### src/rtl/row_sum_scheduler.sv
// Row-summation scheduler: round-robin arbitration over PE requesters,
// three-lane accumulation across ROWS packets, threshold spikes, one result out.
module row_sum_scheduler #(
    parameter int         NUM_PE  = 4,
    parameter int         ROWS    = 3,
    parameter logic [9:0] THRESH  = 10'd24,
    parameter logic [3:0] OUT_SRC = 4'h0,
    parameter logic [3:0] OUT_DST = 4'h1
) (
    input  logic                   clk,
    input  logic                   reset,
    input  logic [NUM_PE-1:0]      in_valid,
    input  logic [39*NUM_PE-1:0]   in_data,
    output logic [NUM_PE-1:0]      in_ready,
    output logic                   out_valid,
    output logic [38:0]            out_data,
    input  logic                   out_ready,
    output logic [7:0]             drop_cnt
);

    localparam int PW = (NUM_PE > 1) ? $clog2(NUM_PE) : 1;

    typedef enum logic [1:0] {ACCUM, COMPUTE, EMIT} state_t;

    state_t        r_state;
    logic [PW-1:0] r_rr_ptr;
    logic [9:0]    r_acc1, r_acc2, r_acc3;
    logic [3:0]    r_cnt;
    logic          r_out_valid;
    logic [38:0]   r_out_data;
    logic [7:0]    r_drop_cnt;

    logic          w_found;
    logic [PW-1:0] w_gnt;
    logic [PW-1:0] w_cand;
    logic [PW-1:0] w_next_ptr;
    logic [38:0]   w_pkt;
    logic          w_xfer;
    logic          w_is_psum;
    logic [8:0]    w_l1, w_l2, w_l3;

    function automatic logic [9:0] sat_add(input logic [9:0] a,
                                           input logic [7:0] b);
        logic [10:0] s;
        s = {1'b0, a} + {3'b000, b};
        return s[10] ? 10'h3FF : s[9:0];
    endfunction

    // Returns {spike, 8-bit lane value}.
    function automatic logic [8:0] lane_out(input logic [9:0] acc);
        logic       sp;
        logic [9:0] d;
        sp = (acc >= THRESH);
        d  = sp ? (acc - THRESH) : acc;
        return {sp, (d > 10'd255) ? 8'hFF : d[7:0]};
    endfunction

    // Search starts at the round-robin pointer and wraps.
    always_comb begin
        w_found = 1'b0;
        w_gnt   = '0;
        w_cand  = '0;
        for (int k = 0; k < NUM_PE; k++) begin
            w_cand = PW'((int'(r_rr_ptr) + k) % NUM_PE);
            if (!w_found && in_valid[w_cand]) begin
                w_found = 1'b1;
                w_gnt   = w_cand;
            end
        end
    end

    assign w_xfer     = (r_state == ACCUM) && w_found && !reset;
    assign in_ready   = w_xfer ? (NUM_PE'(1) << w_gnt) : '0;
    assign w_pkt      = in_data[39*int'(w_gnt) +: 39];
    assign w_is_psum  = (w_pkt[38:37] == 2'b01);
    assign w_next_ptr = (int'(w_gnt) == NUM_PE - 1) ? '0 : w_gnt + PW'(1);

    assign w_l1 = lane_out(r_acc1);
    assign w_l2 = lane_out(r_acc2);
    assign w_l3 = lane_out(r_acc3);

    always_ff @(posedge clk) begin
        if (reset) begin
            r_state     <= ACCUM;
            r_rr_ptr    <= '0;
            r_acc1      <= '0;
            r_acc2      <= '0;
            r_acc3      <= '0;
            r_cnt       <= '0;
            r_out_valid <= 1'b0;
            r_out_data  <= '0;
            r_drop_cnt  <= '0;
        end else begin
            unique case (r_state)
                ACCUM: begin
                    if (w_xfer) begin
                        r_rr_ptr <= w_next_ptr;
                        if (w_is_psum) begin
                            r_acc1 <= sat_add(r_acc1, w_pkt[23:16]);
                            r_acc2 <= sat_add(r_acc2, w_pkt[15:8]);
                            r_acc3 <= sat_add(r_acc3, w_pkt[7:0]);
                            r_cnt  <= r_cnt + 4'd1;
                            if (r_cnt + 4'd1 == 4'(ROWS))
                                r_state <= COMPUTE;
                        end else if (r_drop_cnt != 8'hFF) begin
                            r_drop_cnt <= r_drop_cnt + 8'd1;
                        end
                    end
                end
                COMPUTE: begin
                    r_out_data  <= {2'b10, OUT_SRC, OUT_DST, 2'b00,
                                    w_l1[8], w_l2[8], w_l3[8],
                                    w_l1[7:0], w_l2[7:0], w_l3[7:0]};
                    r_out_valid <= 1'b1;
                    r_acc1      <= '0;
                    r_acc2      <= '0;
                    r_acc3      <= '0;
                    r_cnt       <= '0;
                    r_state     <= EMIT;
                end
                EMIT: begin
                    if (out_ready) begin
                        r_out_valid <= 1'b0;
                        r_state     <= ACCUM;
                    end
                end
                default: r_state <= ACCUM;
            endcase
        end
    end

    assign out_valid = r_out_valid;
    assign out_data  = r_out_data;
    assign drop_cnt  = r_drop_cnt;

endmodule

### config.mk
export PLATFORM = asap7
export DESIGN_NAME = row_sum_scheduler
export DESIGN_NICKNAME = d
export VERILOG_FILES = /design/src/rtl/row_sum_scheduler.sv
export SDC_FILE = /design/constraint.sdc
export NUM_CORES = 1
export LEC_CHECK = 0
export ABC_AREA = 1
export ABC_CLOCK_PERIOD_IN_PS = 1199
export BUFFER_PORTS_ARGS = -buffer_cell BUFx3_ASAP7_75t_R
export CAP_MARGIN = 20
export CORE_MARGIN = 1.2
export CORE_UTILIZATION = 30
export CORNER = TC
export DETAILED_ROUTE_END_ITERATION = 6
export SETUP_SLACK_MARGIN = 50.0
export SLEW_MARGIN = 10
export SYNTH_ARGS = -nofsm -noshare
export SYNTH_HDL_FRONTEND = slang
export SYNTH_SLANG_ARGS = --single-unit
### constraint.sdc
# times in ps, capacitances in fF
create_clock -name clk -period 1199 [get_ports clk]
set_input_delay 59.95 -clock clk [delete_from_list [all_inputs] [get_ports clk]]
set_output_delay 59.95 -clock clk [all_outputs]
set_load 10 [all_outputs]
### asap7_excerpts/config.mk
# Some lines of asap7/config.mk
# A value set with ?= is a default, which the design's own settings replace.
export DONT_USE_CELLS          = *x1p*_ASAP7* *xp*_ASAP7*
export DONT_USE_CELLS          += SDF* ICG*
export MIN_ROUTING_LAYER       ?= M2
export MIN_CLK_ROUTING_LAYER   ?= M4
export MAX_ROUTING_LAYER       ?= M7
### asap7_excerpts/tech.lef
# Some lines of asap7/lef/asap7_tech_1x_201209.lef
LAYER M1
  TYPE ROUTING ;
  DIRECTION VERTICAL ;
  PITCH 0.036 ;
  WIDTH 0.018 ;
END M1
LAYER M2
  TYPE ROUTING ;
  DIRECTION HORIZONTAL ;
  WIDTH 0.018 ;
  PITCH 0.045 0.036 ;
END M2
LAYER M3
  TYPE ROUTING ;
  DIRECTION VERTICAL ;
  PITCH 0.036 ;
  WIDTH 0.018 ;
END M3
LAYER M4
  TYPE ROUTING ;
  DIRECTION HORIZONTAL ;
  PITCH 0.048 ;
  WIDTH 0.024 ;
END M4
LAYER M5
  TYPE ROUTING ;
  DIRECTION VERTICAL ;
  PITCH 0.048 ;
  WIDTH 0.024 ;
END M5
LAYER M6
  TYPE ROUTING ;
  DIRECTION HORIZONTAL ;
  PITCH 0.064 ;
  WIDTH 0.032 ;
END M6
LAYER M7
  TYPE ROUTING ;
  DIRECTION VERTICAL ;
  PITCH 0.064 ;
  WIDTH 0.032 ;
  TYPE ROUTING ;
  DIRECTION VERTICAL ;
END M7
# Some lines of asap7/lef/asap7sc7p5t_28_R_1x_220121a.lef
SITE asap7sc7p5t
  CLASS CORE ;
  SIZE 0.054 BY 0.270 ;
END asap7sc7p5t
### asap7_excerpts/setRC.tcl
# Some lines of asap7/setRC.tcl
# Resistance in kohm and capacitance in fF, per um of wire. Final timing uses extracted values instead.
set_layer_rc -layer M2 -resistance 4.62311E-02 -capacitance 1.84542E-01
set_layer_rc -layer M3 -resistance 3.63251E-02 -capacitance 1.53955E-01
set_layer_rc -layer M4 -resistance 2.03083E-02 -capacitance 1.89434E-01
set_layer_rc -layer M5 -resistance 1.93005E-02 -capacitance 1.71593E-01
set_layer_rc -layer M6 -resistance 1.18619E-02 -capacitance 1.76146E-01
set_layer_rc -layer M7 -resistance 1.25311E-02 -capacitance 1.47030E-01
set_wire_rc -signal -resistance 3.23151E-02 -capacitance 1.73323E-01
set_wire_rc -clock -resistance 5.13971E-02 -capacitance 1.44549E-01
### asap7_excerpts/cells.lib
/* Excerpt of the cell library that the flow read, with its values unchanged. It holds, for a
   selection of cell families, the type with the most total area after synthesis of the first run.
   Some cells of the worst setup path after layout of the first run are included. Delay tables are
   given for some arcs of that path. Of an arc's conditions, only those that set its delay on the
   path are kept. The other tables are samples, cut to their first index points. All files have the
   units and conditions of the first. Other cells, attributes and tables are omitted. */
/* asap7/lib/NLDM/asap7sc7p5t_AO_RVT_TT_nldm_211120.lib.gz */
library (asap7sc7p5t_AO_RVT_TT_nldm_211120) {
  delay_model : table_lookup;
  capacitive_load_unit (1,ff);
  leakage_power_unit : "1pW";
  time_unit : "1ps";
  voltage_unit : "1V";
  nom_temperature : 25;
  nom_voltage : 0.7;
  operating_conditions (PVT_0P7V_25C) {
    process : 1;
    temperature : 25;
    voltage : 0.7;
  }
  lu_table_template (delay_template_7x7_x1) {
    variable_1 : input_net_transition;
    variable_2 : total_output_net_capacitance;
  }
  cell (AOI211x1_ASAP7_75t_R) {
    area : 0.17496;
    pin (Y) {
      direction : output;
      function : "(!A1 * !B * !C) + (!A2 * !B * !C)";
      timing () {
        related_pin : "B";
        timing_sense : negative_unate;
        timing_type : combinational;
        when : "(!A1 * A2 * !C)";
        cell_rise (delay_template_7x7_x1) {
          index_1 ("5, 10, 20, 40, 80, 160, 320");
          index_2 ("0.72, 1.44, 2.88, 5.76, 11.52, 23.04, 46.08");
          values ( \
            "12.9564, 17.1978, 25.5818, 42.2558, 75.5367, 142.042, 275.055", \
            "14.2052, 18.4741, 26.8964, 43.6016, 76.8859, 143.404, 276.43", \
            "16.6929, 21.0094, 29.4314, 46.1178, 79.5266, 145.912, 278.906", \
            "20.1938, 25.3675, 34.4912, 51.2719, 84.687, 151.073, 284.113", \
            "25.2156, 31.6487, 42.6199, 61.351, 94.9702, 160.942, 294.46", \
            "31.5902, 40.0494, 54.1154, 77.2343, 114.653, 182.498, 314.935", \
            "39.9903, 51.1003, 69.4549, 99.2544, 145.014, 222.371, 355.777" \
          );
        }
      }
    }
    pin (A1) {
      direction : input;
      capacitance : 0.821352;
      rise_capacitance : 0.813361;
      fall_capacitance : 0.821352;
    }
    pin (A2) {
      direction : input;
      capacitance : 0.905058;
      rise_capacitance : 0.889274;
      fall_capacitance : 0.905058;
    }
    pin (B) {
      direction : input;
      capacitance : 0.880672;
      rise_capacitance : 0.866963;
      fall_capacitance : 0.880672;
    }
    pin (C) {
      direction : input;
      capacitance : 0.96419;
      rise_capacitance : 0.96419;
      fall_capacitance : 0.96351;
    }
  }
  cell (AOI21x1_ASAP7_75t_R) {
    area : 0.11664;
    leakage_power () {
      value : 126.959;
    }
    pin (Y) {
      direction : output;
      function : "(!A1 * !B) + (!A2 * !B)";
    }
    pin (A1) {
      direction : input;
      capacitance : 1.11252;
      rise_capacitance : 1.09883;
      fall_capacitance : 1.11252;
    }
    pin (A2) {
      direction : input;
      capacitance : 0.963289;
      rise_capacitance : 0.963289;
      fall_capacitance : 0.962465;
    }
    pin (B) {
      direction : input;
      capacitance : 1.13437;
      rise_capacitance : 1.13437;
      fall_capacitance : 1.1324;
    }
  }
}
/* asap7/lib/NLDM/asap7sc7p5t_OA_RVT_TT_nldm_211120.lib.gz */
library (asap7sc7p5t_OA_RVT_TT_nldm_211120) {
  lu_table_template (delay_template_7x7_x1) {
    variable_1 : input_net_transition;
    variable_2 : total_output_net_capacitance;
  }
  cell (OAI21x1_ASAP7_75t_R) {
    area : 0.11664;
    leakage_power () {
      value : 140.085;
    }
    pin (Y) {
      direction : output;
      function : "(!A1 * !A2) + (!B)";
      timing () {
        related_pin : "A2";
        timing_sense : negative_unate;
        timing_type : combinational;
        cell_rise (delay_template_7x7_x1) {
          index_1 ("5, 10, 20, 40, 80, 160, 320");
          index_2 ("0.72, 1.44, 2.88, 5.76, 11.52, 23.04, 46.08");
          values ( \
            "10.3322, 13.1683, 18.7966, 29.9517, 52.2451, 96.7766, 185.788", \
            "11.6909, 14.5349, 20.1832, 31.3675, 53.6559, 98.1501, 187.188", \
            "14.1583, 17.2087, 22.8561, 34.0502, 56.3046, 100.952, 189.98", \
            "17.7709, 21.4119, 27.9083, 39.3948, 61.8334, 106.403, 195.057", \
            "22.9054, 27.3503, 35.5232, 49.1045, 72.5953, 117.166, 206.036", \
            "29.9966, 36.0839, 46.4939, 63.1631, 91.4179, 138.746, 228.205", \
            "40.5997, 48.6266, 61.9226, 83.4973, 119.041, 175.968, 270.975" \
          );
        }
      }
    }
    pin (A1) {
      direction : input;
      capacitance : 1.1124;
      rise_capacitance : 1.1124;
      fall_capacitance : 1.09705;
    }
    pin (A2) {
      direction : input;
      capacitance : 0.952497;
      rise_capacitance : 0.952497;
      fall_capacitance : 0.952422;
    }
    pin (B) {
      direction : input;
      capacitance : 1.25069;
      rise_capacitance : 1.24855;
      fall_capacitance : 1.25069;
    }
  }
}
/* asap7/lib/NLDM/asap7sc7p5t_SEQ_RVT_TT_nldm_220123.lib */
library (asap7sc7p5t_SEQ_RVT_TT_nldm_220123) {
  power_lut_template (passive_power_template_7x1) {
    variable_1 : input_transition_time;
  }
  cell (DFFHQNx1_ASAP7_75t_R) {
    area : 0.2916;
    leakage_power () {
      value : 229.737;
    }
    pin (QN) {
      direction : output;
      function : "IQN";
    }
    pin (CLK) {
      direction : input;
      capacitance : 0.474736;
      rise_capacitance : 0.474467;
      fall_capacitance : 0.474736;
      internal_power () {
        when : "(!D * !QN)";
        fall_power (passive_power_template_7x1) {
          index_1 ("5, 10");
          values ( \
            "0.573837, 0.570405" \
          );
        }
      }
    }
    pin (D) {
      direction : input;
      capacitance : 0.558822;
      rise_capacitance : 0.558822;
      fall_capacitance : 0.555706;
    }
    ff (IQN,IQNN) {
      clocked_on : "CLK";
      next_state : "!D";
    }
  }
}
/* asap7/lib/NLDM/asap7sc7p5t_SIMPLE_RVT_TT_nldm_211120.lib.gz */
library (asap7sc7p5t_SIMPLE_RVT_TT_nldm_211120) {
  cell (NAND2x1_ASAP7_75t_R) {
    area : 0.08748;
    leakage_power () {
      value : 91.2355;
    }
    pin (Y) {
      direction : output;
      function : "(!A) + (!B)";
    }
    pin (A) {
      direction : input;
      capacitance : 0.990183;
      rise_capacitance : 0.990183;
      fall_capacitance : 0.953971;
    }
    pin (B) {
      direction : input;
      capacitance : 0.990331;
      rise_capacitance : 0.988843;
      fall_capacitance : 0.990331;
    }
  }
}
== Word-level counts from Yosys, hierarchy flattened ==
Index checks and enable logic that the tools add are counted.
Cells by class
  add/sub/neg operators: 12
  divide/modulo/power cells: 0
  shift operators: 2
  reductions and logical operators: 17
  equal/unequal tests: 10
  multiply operators: 1
  magnitude comparators: 10
  bitwise gates (word level): 1
  multiplexer cells: 46
Operator list (number)
  $shiftx A156 B9 Y39: 1
  $mux W10: 12
  $pmux W10 S2: 3
  $add A10 B8 Y11: 3
  $ge A10 B5 Y1 const B: 3
  $gt A10 B8 Y1 const B: 3
  $sub A10 B5 Y10 const B: 3
  $mux W8: 3
  $mux W2: 9
  $lt A2 B3 Y1 const B: 4
  $mux W4: 3
  $mux W1: 9
  $add A8 B1 Y8 const B: 1
  $bmux W1 S2: 4
  $mul A6 B2 Y8 const A: 1
  $ne A8 B8 Y1 const B: 1
  $pmux W4 S2: 1
  $reduce_and A4 Y1: 2
  $eq A2 B1 Y1 const B: 3
  $ne A2 B2 Y1 const B: 3
  $pmux W2 S3: 1
  $logic_and A1 B1 Y1: 5
  $add A2 B1 Y2 const B: 2
  $add A2 B2 Y2 const B: 2
  12 further kinds: 17
Storage, ports and cells
  ROM bits: 0
  bits in latches: 0
  flip-flop bits (word level): 75
  memories: 0
  bits of input ports: 163
  bits in writable memories: 0
  output and inout port bits: 52
  logic and storage cells: 108

== Logic depth before layout (Yosys ltp) ==
Gate-level depths: netlist of the first run.
  word-level depth: 19
  mapped depth: 23
  mapped depth without buffers: 20

== Least setup slack after synthesis of the first run ==
OpenSTA, ideal clock, no wires.
  kind: register to register
  from: reg r_rr_ptr[0]
  to: reg r_acc3[0]
  data arrival time: 534.5 ps
  data required time: 1177.5 ps
  buffers on the path: 4
  cell stages (with the launch flop): 22
  library setup time: 21.5 ps
  clock period less this slack: 556.1 ps
  slack: 642.9 ps
  cells stage by stage: DFFHQNx1 BUFx6f INVx4 NOR2x1 NOR2x1 NOR2x1 OAI21x1 BUFx3 OAI21x1 BUFx3 BUFx3 NOR2x1 OAI21x1 NAND2x1 FAx1 AOI21x1 OAI21x1 INVx1 NAND2x1 AOI21x1 OAI21x1 AOI21x1
On the way
  word-level cells in the longest chain between the ends: 19
  elaborated cells on any way between the ends: 38
  those cells by class: 4 x add/sub; 1 x mul; 3 x eq/ne; 1 x shift; 20 x mux; 9 x reduce/logical
RTL lines
  start: declaration: line 26  | logic [PW-1:0] r_rr_ptr;
  start signal: assignment: line 97  | r_rr_ptr <= w_next_ptr;
  parallel branches: the longest is 19 deep, another holds $mul A6 B2 Y8
  end signal: assignment: line 101  | r_acc3 <= sat_add(r_acc3, w_pkt[7:0]);
  end: declaration: line 27  | logic [9:0] r_acc1, r_acc2, r_acc3;
Several ways; the timed one is not identified. The select of a mux whose other input is x is not followed.
A chain may end at the register's enable or synchronous reset.

== Worst setup path after layout of the first run ==
  from: reg r_rr_ptr[0]
  to: reg r_acc1[3]
On the way
  word-level cells in the longest chain between the ends: 19
  elaborated cells on any way between the ends: 38
  those cells by class: 4 x add/sub; 1 x mul; 3 x eq/ne; 1 x shift; 20 x mux; 9 x reduce/logical
RTL lines
  parallel branches: the longest is 19 deep, another holds $mul A6 B2 Y8
  end signal: assignment: line 99  | r_acc1 <= sat_add(r_acc1, w_pkt[23:16]);
  end: declaration: line 27
Several ways; the timed one is not identified. The select of a mux whose other input is x is not followed.

== Cells and area after synthesis of the first run, for the excerpt's cell types ==
Instances and area
  DFFHQNx1: number 75, total area 21.870 µm²
  AOI21x1: number 158, total area 18.429 µm²
  OAI21x1: number 143, total area 16.680 µm²
  NAND2x1: number 119, total area 10.410 µm²
  AOI211x1: number 2, total area 0.350 µm²
  other types (32): number 610, total area 51.263 µm²
  all cells: number 1107, total area 119.002 µm²

== Slew, load and delay along the final worst setup path of the first run ==
Extracted parasitics: loads include the wires, and delays are computed at the effective capacitance, not at the whole load.
Start of the path
  kind: register to register
  launch clock arrival: 64.2 ps
Arcs
  DFFHQNx1: timing arc CLK->QN, edge in and out rise->rise, input wire delay 0.0 ps, input slew 24.7 ps, fanout 18, output load 22.31 fF, cell delay 143.7 ps
  INVx4: timing arc A->Y, edge in and out rise->fall, input wire delay 2.6 ps, input slew 212.5 ps, fanout 8, output load 9.32 fF, cell delay 41.7 ps
  NAND2x1: timing arc B->Y, edge in and out fall->rise, input wire delay 1.7 ps, input slew 58.2 ps, fanout 1, output load 1.02 fF, cell delay 22.9 ps
  NAND2x1: timing arc B->Y, edge in and out rise->fall, input wire delay 0.1 ps, input slew 24.4 ps, fanout 2, output load 2.23 fF, cell delay 16.6 ps
  NAND2x1: timing arc B->Y, edge in and out fall->rise, input wire delay 0.2 ps, input slew 22.2 ps, fanout 1, output load 1.09 fF, cell delay 15.6 ps
  NAND2x1: timing arc B->Y, edge in and out rise->fall, input wire delay 0.1 ps, input slew 17.6 ps, fanout 4, output load 4.53 fF, cell delay 21.2 ps
  OAI21x1: timing arc A2->Y, edge in and out fall->rise, input wire delay 0.9 ps, input slew 33.9 ps, fanout 2, output load 1.33 fF, cell delay 19.6 ps
  BUFx3: timing arc A->Y, edge in and out rise->rise, input wire delay 0.1 ps, input slew 25.6 ps, fanout 19, output load 26.86 fF, cell delay 52.0 ps
  NAND2x2: timing arc A->Y, edge in and out rise->fall, input wire delay 1.4 ps, input slew 90.8 ps, fanout 19, output load 25.70 fF, cell delay 58.9 ps
  NAND2x2: timing arc B->Y, edge in and out fall->rise, input wire delay 9.0 ps, input slew 101.2 ps, fanout 9, output load 12.48 fF, cell delay 62.2 ps
  NOR2x1: timing arc A->Y, edge in and out rise->fall, input wire delay 5.8 ps, input slew 89.5 ps, fanout 3, output load 1.66 fF, cell delay 32.0 ps
  AO22x1: timing arc B1->Y, edge in and out fall->fall, input wire delay 0.1 ps, input slew 43.8 ps, fanout 1, output load 0.98 fF, cell delay 37.7 ps
  AOI211x1: timing arc B->Y, edge in and out fall->rise, input wire delay 0.1 ps, input slew 13.6 ps, fanout 1, output load 1.26 fF, cell delay 18.3 ps
  OAI21x1: timing arc B->Y, edge in and out rise->fall, input wire delay 0.0 ps, input slew 27.3 ps, fanout 4, output load 4.65 fF, cell delay 26.3 ps
  NOR2x1: timing arc B->Y, edge in and out fall->rise, input wire delay 1.2 ps, input slew 37.7 ps, fanout 12, output load 16.15 fF, cell delay 77.9 ps
  BUFx3: timing arc A->Y, edge in and out rise->rise, input wire delay 2.2 ps, input slew 150.4 ps, fanout 18, output load 25.94 fF, cell delay 71.3 ps
  OAI21x1: timing arc B->Y, edge in and out rise->fall, input wire delay 8.6 ps, input slew 91.5 ps, fanout 1, output load 1.02 fF, cell delay 23.5 ps
  AOI21x1: timing arc A2->Y, edge in and out fall->rise, input wire delay 0.1 ps, input slew 26.3 ps, fanout 1, output load 0.62 fF, cell delay 14.7 ps
At the end point
  data arrival time: 854.6 ps
  data required time: 1248.1 ps
  slack: 393.4 ps

==> results of run 1 <==
-- logic make-up (layout without fill, tap and decap cells) --
family                     after synthesis  after routing
AOI/OAI and AO/OA                      380            380
xor gates and xnor gates                23             23
adders and majority gates                3              3
buffers and inverters                  284            402
DFF                                     75             75
other                                    1             10
and+or+nand+nor                        341            341
-- metal layers --
layer	vias to the layer above	track usage (%)	part of all wire [%]
M7	-	0	0
M6	0	0	0
M5	0	2.17	3.9
M4	97	2.09	8.0
M3	423	12.5	42
M2	4858	18.0	46
M1	3753	-	-
-- worst register-to-register path, delay by kind of cell, from the launching register on --
kind            cells  stage delay [ps]
flops               1              144
simple gates        8              327
compound gates      6              150
buf+inv             3              170
-- power by group through the flow --
stage,Clock [uW],Sequential (uW),Combinational (uW)
floorplan,0,118,691
global placement,0,129,731
detailed placement,0,129,739
CTS,58.8,126,740
global route,61.1,128,774
finish,58.2,126,735
-- metrics by stage --
| stage | worst slack (ps) | util [%] | hold WS, ps |
|---|---|---|---|
| finish | 393 | 34.3 | 21.7 |
| global route | 355 | 34.3 | 18.2 |
| CTS | 398 | 34.3 | 19.1 |
| detailed placement | 399 | 33.8 | 53.6 |
| global placement | 400 | 33.7 | 53.0 |
| floorplan | 643 | - | 51.4 |
-- synthesized netlist by cell type, types with 4 or more instances --
cell type	instances	area [um2]
OR2x2	28	2.45
BUFx4f	5	0.583
INVx1	218	9.54
OAI21x1	143	16.7
BUFx3	11	0.962
BUFx12f	4	1.05
NAND3x1	27	4.33
NAND2x1	119	10.4
AND2x2	29	2.54
AOI21x1	158	18.4
DFFHQNx1	75	21.9
OA21x2	24	2.45
AOI221x1	11	2.25
BUFx2	40	2.92
OR3x1	6	0.525
OA211x2	10	1.17
XNOR2x2	4	0.642
NAND2x2	4	0.583
NOR2x1	97	8.49
AO22x1	4	0.525
XOR2x2	19	3.05
AO21x1	27	2.36
AND3x1	20	1.75
-- state kept, by name (all words and copies together) (netlist names) --
register and flops:
drop_cnt 8, out_data 28, out_valid 1, r_acc1 10, r_acc2 10, r_acc3 10
r_cnt 4, r_rr_ptr 2, r_state 2
-- layout make-up --
class                      count  area, um2  area share, %
timing repair buffer         165       14.6           10.9
clock inverter                 2      0.146          0.109
sequential                    75       21.9           16.3
tap                          146       4.26           3.17
inverter                     221       9.74           7.25
multi-input combinational    747       81.4           60.6
clock buffer                  14       1.91           1.42
tie                           10      0.437          0.326
-- placed cells by master (no fill, tap or decap), drive strengths merged, types with 2 or more instances in the layout --
cell,count
XOR2,19
AO22,4
AOI21,158
DFFHQN,75
XNOR2,4
NAND2,123
NOR2,99
OR3,6
NAND3,29
BUF,179
OA211,10
OAI21,143
OR4,2
AO21,27
AND4,2
FA,3
OA21,24
INV,223
TIELO,10
AND2,30
AOI211,2
AOI221,11
OR2,28
AND3,20
-- worst paths after layout --
kind	slack, ps	endpoint	from	cells past startpoint
worst min register to register	53	drop_cnt[4]	drop_cnt[4]	1
worst max register to register	393	r_acc1[3]	r_rr_ptr[0]	17
worst max-delay path	393	r_acc1[3]	r_rr_ptr[0]	17
worst min-delay path	22	r_acc1[1]	reset	2
==> impl_metrics.ini, run 1 <==
[placement]
io_buffer_count = 152
placed_area_um2 = 132
dp_hpwl_um = 2410
gp_congestion = 0.568
dp_cells = 1364

[timing]
min_period_ps = 806
clock.fmax_mhz = 1240
worstMarginPinSlew_ps = 213
slew_headroom_pct = 33.5
setup-violations-final = 0
fin_crit_sh_pct = 67.2
rsz0062_at_grt = false
skew_ps = 5.44
setup_tns_ps = 0
slew_viol_final = 0
hold_viol = 0

[logic_synthesis]
yosysSeqAreaShare_pct = 18.4
synth_xor_area_share_pct = 3.10
syn_inst = 1107
ys_types = 37
synth-simple-area-share_pct = 27.5
asyncSetResetFlopFracSynth_pct = 0
synthFlopType = DFFHQNx1
synth_fa_ha_area_share_pct = 0.515
synth_compound_area_share_pct = 37.2
synth_comb_area_leader = compound AO/OA/AOI/OAI gates
avgSynthCellArea_um2 = 0.107
ys_warn_count = 1
ys_seq_elements = 75
netlist_area_um2 = 119

[power]
combPwrFrac_pct = 80.0
p_clk_share_pct = 6.3
switching_share_pct = 58.3
seqPwrFrac_pct = 13.7
p_leak_uw = 0.116
internal_power_uw = 383
p_per_area_mw_per_mm2 = 6840
power.switching_uw = 536
max-vdd-ir-drop_mv = 1.97
totalPowerFinal_uw = 919

[setup_path]
critPathArrivalTime_ps = 855
cpMostUsedCell = NAND2x1
crit_required_ps = 1248
worstSetupPathType = reg -> reg
critical_path_buf_inv_count = 3
cp_slowest_stage_delay_ps = 144
critPathTopFamily = simple AND/OR/NAND/NOR gates
end_kind = flip-flop
cp_cell_sequence = INVx4 -> NAND2x1 -> NAND2x1 -> NAND2x1 -> NAND2x1 -> OAI21x1 -> BUFx3 -> NAND2x2 -> NAND2x2 -> NOR2x1 -> AO22x1 -> AOI211x1 -> OAI21x1 -> NOR2x1 -> BUFx3 -> OAI21x1 -> AOI21x1
worst_path_max_delay_cell = DFFHQNx1
startpoint_type = flip-flop
crit_fanout = 19

[cells_and_area]
design_area_um2 = 134
fin_nets = 1395
fill_cells = 1956
area_growth_pct = 12.9
diodes = 0
drive_above_1_share_pct = 24.9
stdcell_count = 1380

[run_status]
status = finished, final reports clean

[die]
die_x_um = 22.3
core_um2 = 392
die_h_um = 22.3
fp-row-count = 73
dieArea_um2 = 498
ioPinCount = 215
start_util_pct = 30.4

[clock_tree]
clock_path_buffers = 2
cts_buffers = 9
hold_buffers = 0
htree_num_levels = 3
clock_sinks = 75
cts_setup_buffers = 0
post_cts_resized = 0
clk_latency_ps = 66
cts-root-buf = BUFx4
cts_tree = done
clk_pin_slew_ps = 25

[global_route]
grt_pass1_vias = 8593
grt_max_degree = 36
grt_overflow = 0
grt_pass1_wl_um = 4520
gr-usage-all-layers_pct = 7.08

[drt]
routed_via_density = 6.62
drt-total-wl_um = 2920
routed-wl-m4_um = 233
routed-wl-m3_um = 1220
first_pass_iters = 4
detail_route.wirelength.m2_um = 1350
drc = 0
wl_per_cell_um = 2.12
vias = 9131
antenna_left = 0
first_iter_violations = 101

[flow_run]
max-cap-violations = 0

[hold_path]
hold_class = in -> reg
Power figures use the tool's default switching activity.
==> run 2: changes to the inputs <==
--- a/config.mk
+++ b/config.mk
@@ -6,7 +6,7 @@
 export NUM_CORES = 1
 export LEC_CHECK = 0
 export ABC_AREA = 1
-export ABC_CLOCK_PERIOD_IN_PS = 1199
+export ABC_CLOCK_PERIOD_IN_PS = 770
 export BUFFER_PORTS_ARGS = -buffer_cell BUFx3_ASAP7_75t_R
 export CAP_MARGIN = 20
 export CORE_MARGIN = 1.2
==> constraint.sdc (replaced) <==
# times in ps, capacitances in fF
create_clock -name clk -period 770 [get_ports clk]
set_input_delay 38.5 -clock clk [delete_from_list [all_inputs] [get_ports clk]]
set_output_delay 38.5 -clock clk [all_outputs]
set_load 10 [all_outputs]
==> impl_metrics.ini, run 2 (synthesis gave the netlist of run 1 again) <==
[cells_and_area]
largest_reg_flops = 28
design_area_um2 = 135
area_growth_pct = 13.3
fin_nets = 1401
drive_above_1_share_pct = 25.2
layout_commonest_cell = INVx1
diodes = 0
mostFrequentLayoutCells = INVx1, BUFx3, AOI21x1

[power]
p_per_area_mw_per_mm2 = 10600
max-vdd-ir-drop_mv = 3.35
totalPowerFinal_uw = 1430
p_leak_uw = 0.117

[global_route]
grt_overflow = 0
grt_pass1_vias = 8663
grt_pass1_wl_um = 4540
gr-usage-all-layers_pct = 7.09
grt_max_degree = 42

[die]
ioPinCount = 215
die_h_um = 22.3
start_util_pct = 30.4
dieArea_um2 = 498
core_um2 = 392
fp-row-count = 73
die_x_um = 22.3

[clock_tree]
cts-root-buf = BUFx4
clk_latency_ps = 65
htree_num_levels = 3
cts_tree = done
clk_pin_slew_ps = 23
hold_buffers = 0
cts_buffers = 9
clock_path_buffers = 2
clock_sinks = 75
post_cts_resized = 0
cts_setup_buffers = 0

[placement]
place_ws_ps = 101
io_buffer_count = 152
placed_area_um2 = 133
gp_congestion = 0.556
dp_hpwl_um = 2420

[drt]
drc = 0
routed_via_density = 6.63
antenna_left = 0
vias = 9187
drt-total-wl_um = 2920
first_pass_iters = 4
wl_per_cell_um = 2.11
first_iter_violations = 131

[setup_path]
critPathTopFamily = simple AND/OR/NAND/NOR gates
cp_cell_sequence = NOR2x1 -> INVx1 -> NAND2x1 -> NAND2x1 -> NOR2x1 -> AOI21x1 -> NAND2x1 -> BUFx6f -> AOI21x1 -> OAI21x1 -> NAND2x1 -> FAx1 -> AOI21x1 -> OAI21x1 -> INVx1 -> NAND2x1 -> AOI21x1 -> OAI21x1 -> AOI21x1
end_kind = flip-flop
critPathArrivalTime_ps = 726
critical_path_buf_inv_count = 3
crit_required_ps = 820
worst_path_max_delay_cell = DFFHQNx1
worstSetupPathType = reg -> reg
crit_fanout = 24
startpoint_type = flip-flop
cp_slowest_stage_delay_ps = 115

[timing]
slew_headroom_pct = 27.3
setup-violations-final = 0
clock.fmax_mhz = 1480
worstMarginPinSlew_ps = 233
rsz0062_at_grt = false
skew_ps = 4.25
min_period_ps = 677
setup_tns_ps = 0
fin_crit_sh_pct = 87.9
slew_viol_final = 0
hold_viol = 0
setup_slack_ps = 93.4

[hold_path]
hold_class = in -> reg

[run_status]
status = finished, final reports clean

[flow_run]
max-cap-violations = 0
[run 2: cell count changes in the layout (fill, tap and decap cells not counted)]
| cell | before | now |
|---|---|---|
| BUFx6f | 1 | 5 |
| BUFx4f | 0 | 3 |
| BUFx3 | 163 | 165 |
| INVx3 | 2 | 0 |
| BUFx2 | 2 | 1 |
| BUFx24 | 1 | 0 |
[run 2: path summary, 6_finish.rpt]
| kind | startpoint | end | slack (ps) | cells after the start |
|---|---|---|---|---|
| max | r_rr_ptr[0] | r_acc2[5] | 93 | 19 |
| min | out_ready | r_state[1] | 17 | 4 |
| min reg2reg | drop_cnt[4] | drop_cnt[4] | 53 | 1 |
| max reg2reg | r_rr_ptr[0] | r_acc2[5] | 93 | 19 |
[run 2: area by class of cell]
class                   count  area, um2
clock buffers              15       1.75
fillers                  1968        257
inverters                 221       9.74
multi-input cells         747       81.4
flip-flops and latches     75       21.9
well taps                 146       4.26
tie cells                  10      0.437
repair buffers            171       15.4
[run 2: per-layer routing]
| metal | share of wire, % | wire length, um | vias to the layer above | GRT usage, % |
|---|---|---|---|---|
| M4 | 7.4 | 217 | 101 | 2.14 |
| M7 | 0 | 0 | - | 0 |
| M1 | - | - | 3764 | - |
| M2 | 46 | 1360 | 4934 | 18.1 |
| M3 | 41 | 1210 | 388 | 12.1 |
| M5 | 4.7 | 137 | 0 | 2.59 |
| M6 | 0 | 0 | 0 | 0 |
[run 2: power by group]
part	total, uW	internal, uW	switching [uW]
registers	195	155	39.8
logic	1160	402	754
clock network	79.7	40.1	39.5
[run 2: through the flow]
step / util (%) / cells / hold slack, ps
after floorplan: - / 1116 / 51.4
after global placement: 33.9 / 1369 / 53.1
after detailed placement: 34.0 / 1370 / 53.8
after CTS: 34.4 / 1385 / 13.1
after global routing: 34.4 / 1385 / 12.3
final: 34.4 / 1385 / 16.6
[run 2: worst min-delay path, delay by kind of cell]
kind            cells  cell delay, ps
buf+inv             2              20
compound gates      1              22
simple gates        1              15
==> run 3: changes to the inputs <==
--- a/config.mk
+++ b/config.mk
@@ -12,6 +12,7 @@
 export CORE_MARGIN = 1.2
 export CORE_UTILIZATION = 30
 export CORNER = TC
+export CTS_BUF_LIST = BUFx4_ASAP7_75t_R BUFx8_ASAP7_75t_R
 export DETAILED_ROUTE_END_ITERATION = 6
 export SETUP_SLACK_MARGIN = 50.0
 export SLEW_MARGIN = 10
==> impl_metrics.ini, run 3 (synthesis gave the netlist of run 1 again) <==
[run_status]
status = finished, final reports clean

[setup_path]
end_kind = flip-flop
timing.rr.end = r_acc2[4]
cp-startpoint = r_rr_ptr[0]
crit_required_ps = 819
startpoint_type = flip-flop
reg2regPathDepth = 19
crit_fanout = 24
worstSetupPathType = reg -> reg
rrSetupSlack_ps = 95
critPathArrivalTime_ps = 724
r2r_start = r_rr_ptr[0]

[drt]
vias = 9207
antenna_left = 0
wl_per_cell_um = 2.11
drt-total-wl_um = 2920
detail_route.wirelength.m2_um = 1350
first_pass_iters = 4
routed_via_density = 6.65
first_iter_violations = 131
highest_layer = M5
drc = 0
routed-wl-m4_um = 218
routed-wl-m3_um = 1210

[cells_and_area]
drive_above_1_share_pct = 25.2
regArea_um2 = 21.9
layout_commonest_cell = INVx1
diodes = 0
fin_util_pct = 34.4
fin_nets = 1401
largest_reg_flops = 28
stdcell_count = 1385
fill_cells = 1967
multiInputGateArea_um2 = 81.4
mostFrequentLayoutCells = INVx1, BUFx3, AOI21x1
area_growth_pct = 13.2
design_area_um2 = 135

[power]
internal_power_uw = 593
seqPwrFrac_pct = 13.7
p_clk_share_pct = 5.3
p_leak_uw = 0.117
p_per_area_mw_per_mm2 = 10600
combPwrFrac_pct = 81.0
max-vdd-ir-drop_mv = 3.35
power.switching_uw = 833
switching_share_pct = 58.4

[die]
die_h_um = 22.3
start_util_pct = 30.4
ioPinCount = 215
fp-row-count = 73
core_um2 = 392
die_x_um = 22.3
dieArea_um2 = 498

[hold_path]
hold_depth = 4
min_to = r_state[1]
hold_class = in -> reg
hp-start = out_ready

[flow_run]
max-cap-violations = 0

[placement]
gp_congestion = 0.556
dp_cells = 1370
placed_area_um2 = 133
place_ws_ps = 101
dp_hpwl_um = 2420
io_buffer_count = 152

[timing]
setup_tns_ps = 0
worstMarginPinSlew_ps = 234
hold_viol = 0
rsz0062_at_grt = false
slew_viol_final = 0
setup-violations-final = 0
min_period_ps = 675
setup_slack_ps = 94.9
fin_crit_sh_pct = 87.7
clock.fmax_mhz = 1480
skew_ps = 4.37
slew_headroom_pct = 26.8

[clock_tree]
cts-root-buf = BUFx4
cts_setup_buffers = 0
post_cts_resized = 0
clock_path_buffers = 2
cts_buffers = 9
hold_buffers = 0
htree_num_levels = 3
clk_latency_ps = 65
cts_tree = done
clk_pin_slew_ps = 23
clock_sinks = 75

[global_route]
grt_pass1_vias = 8681
gr-usage-all-layers_pct = 7.10
grt_pass1_wl_um = 4550
grt_overflow = 0
grt_max_degree = 42
-- run 3: cell types whose count changed in the layout (fill, tap and decap cells not counted), sizes merged --
cell,previous run,this run
INV,221,223
BUF,186,184
-- run 3: stage by stage --
step,power [uW],hold slack [ps]
2_1_floorplan,1260,51.4
3_3_place_gp,1350,53.1
5_1_grt,1500,12.2
3_5_place_dp,1360,53.8
4_1_cts,1430,13.0
6_report,1430,16.3
-- run 3: how the worst max path moves through the flow --
| stage | end | cells past startpoint |
|---|---|---|
| 2_1_floorplan | r_acc3[0] | 21 |
| 3_3_place_gp | r_acc2[4] | 19 |
| 3_5_place_dp | r_acc2[5] | 19 |
| 4_1_cts | r_acc2[0] | 19 |
| 5_1_grt | r_acc2[0] | 19 |
| 6_report | r_acc2[4] | 19 |
-- run 3: power groups by stage --
stage          Clock, uW  Sequential (uW)  Combinational [uW]
2_1_floorplan          0              183                1080
3_3_place_gp           0              199                1150
3_5_place_dp           0              200                1160
4_1_cts             77.4              194                1160
5_1_grt             81.4              197                1220
6_report            76.0              195                1160
-- run 3: worst max-delay path, cell delays in order, from the launching register on --
cell      delay, ps
DFFHQNx1        115
NOR2x1           49
INVx1            20
NAND2x1          12
NAND2x1          23
NOR2x1           33
AOI21x1          20
NAND2x1          49
BUFx6f           48
AOI21x1          23
OAI21x1          22
NAND2x1          29
FAx1             33
AOI21x1          28
OAI21x1          21
INVx1            16
NAND2x1          15
AOI21x1          47
OAI21x1          21
AOI21x1          15
-- run 3: cell type report --
class	instances	area share [%]
multi-input cells	747	60.4
flip-flops and latches	75	16.2
repair buffers	171	11.4
inverters	221	7.23
well taps	146	3.16
clock buffers	13	1.15
tie cells	10	0.325
clock inverters	2	0.0866
-- run 3: per-layer routing --
layer  track usage [%]  up-vias
M7                   0        -
M4                2.12       99
M1                   -     3764
M6                   0        0
M2                18.1     4931
M5                2.61        0
M3                12.1      413
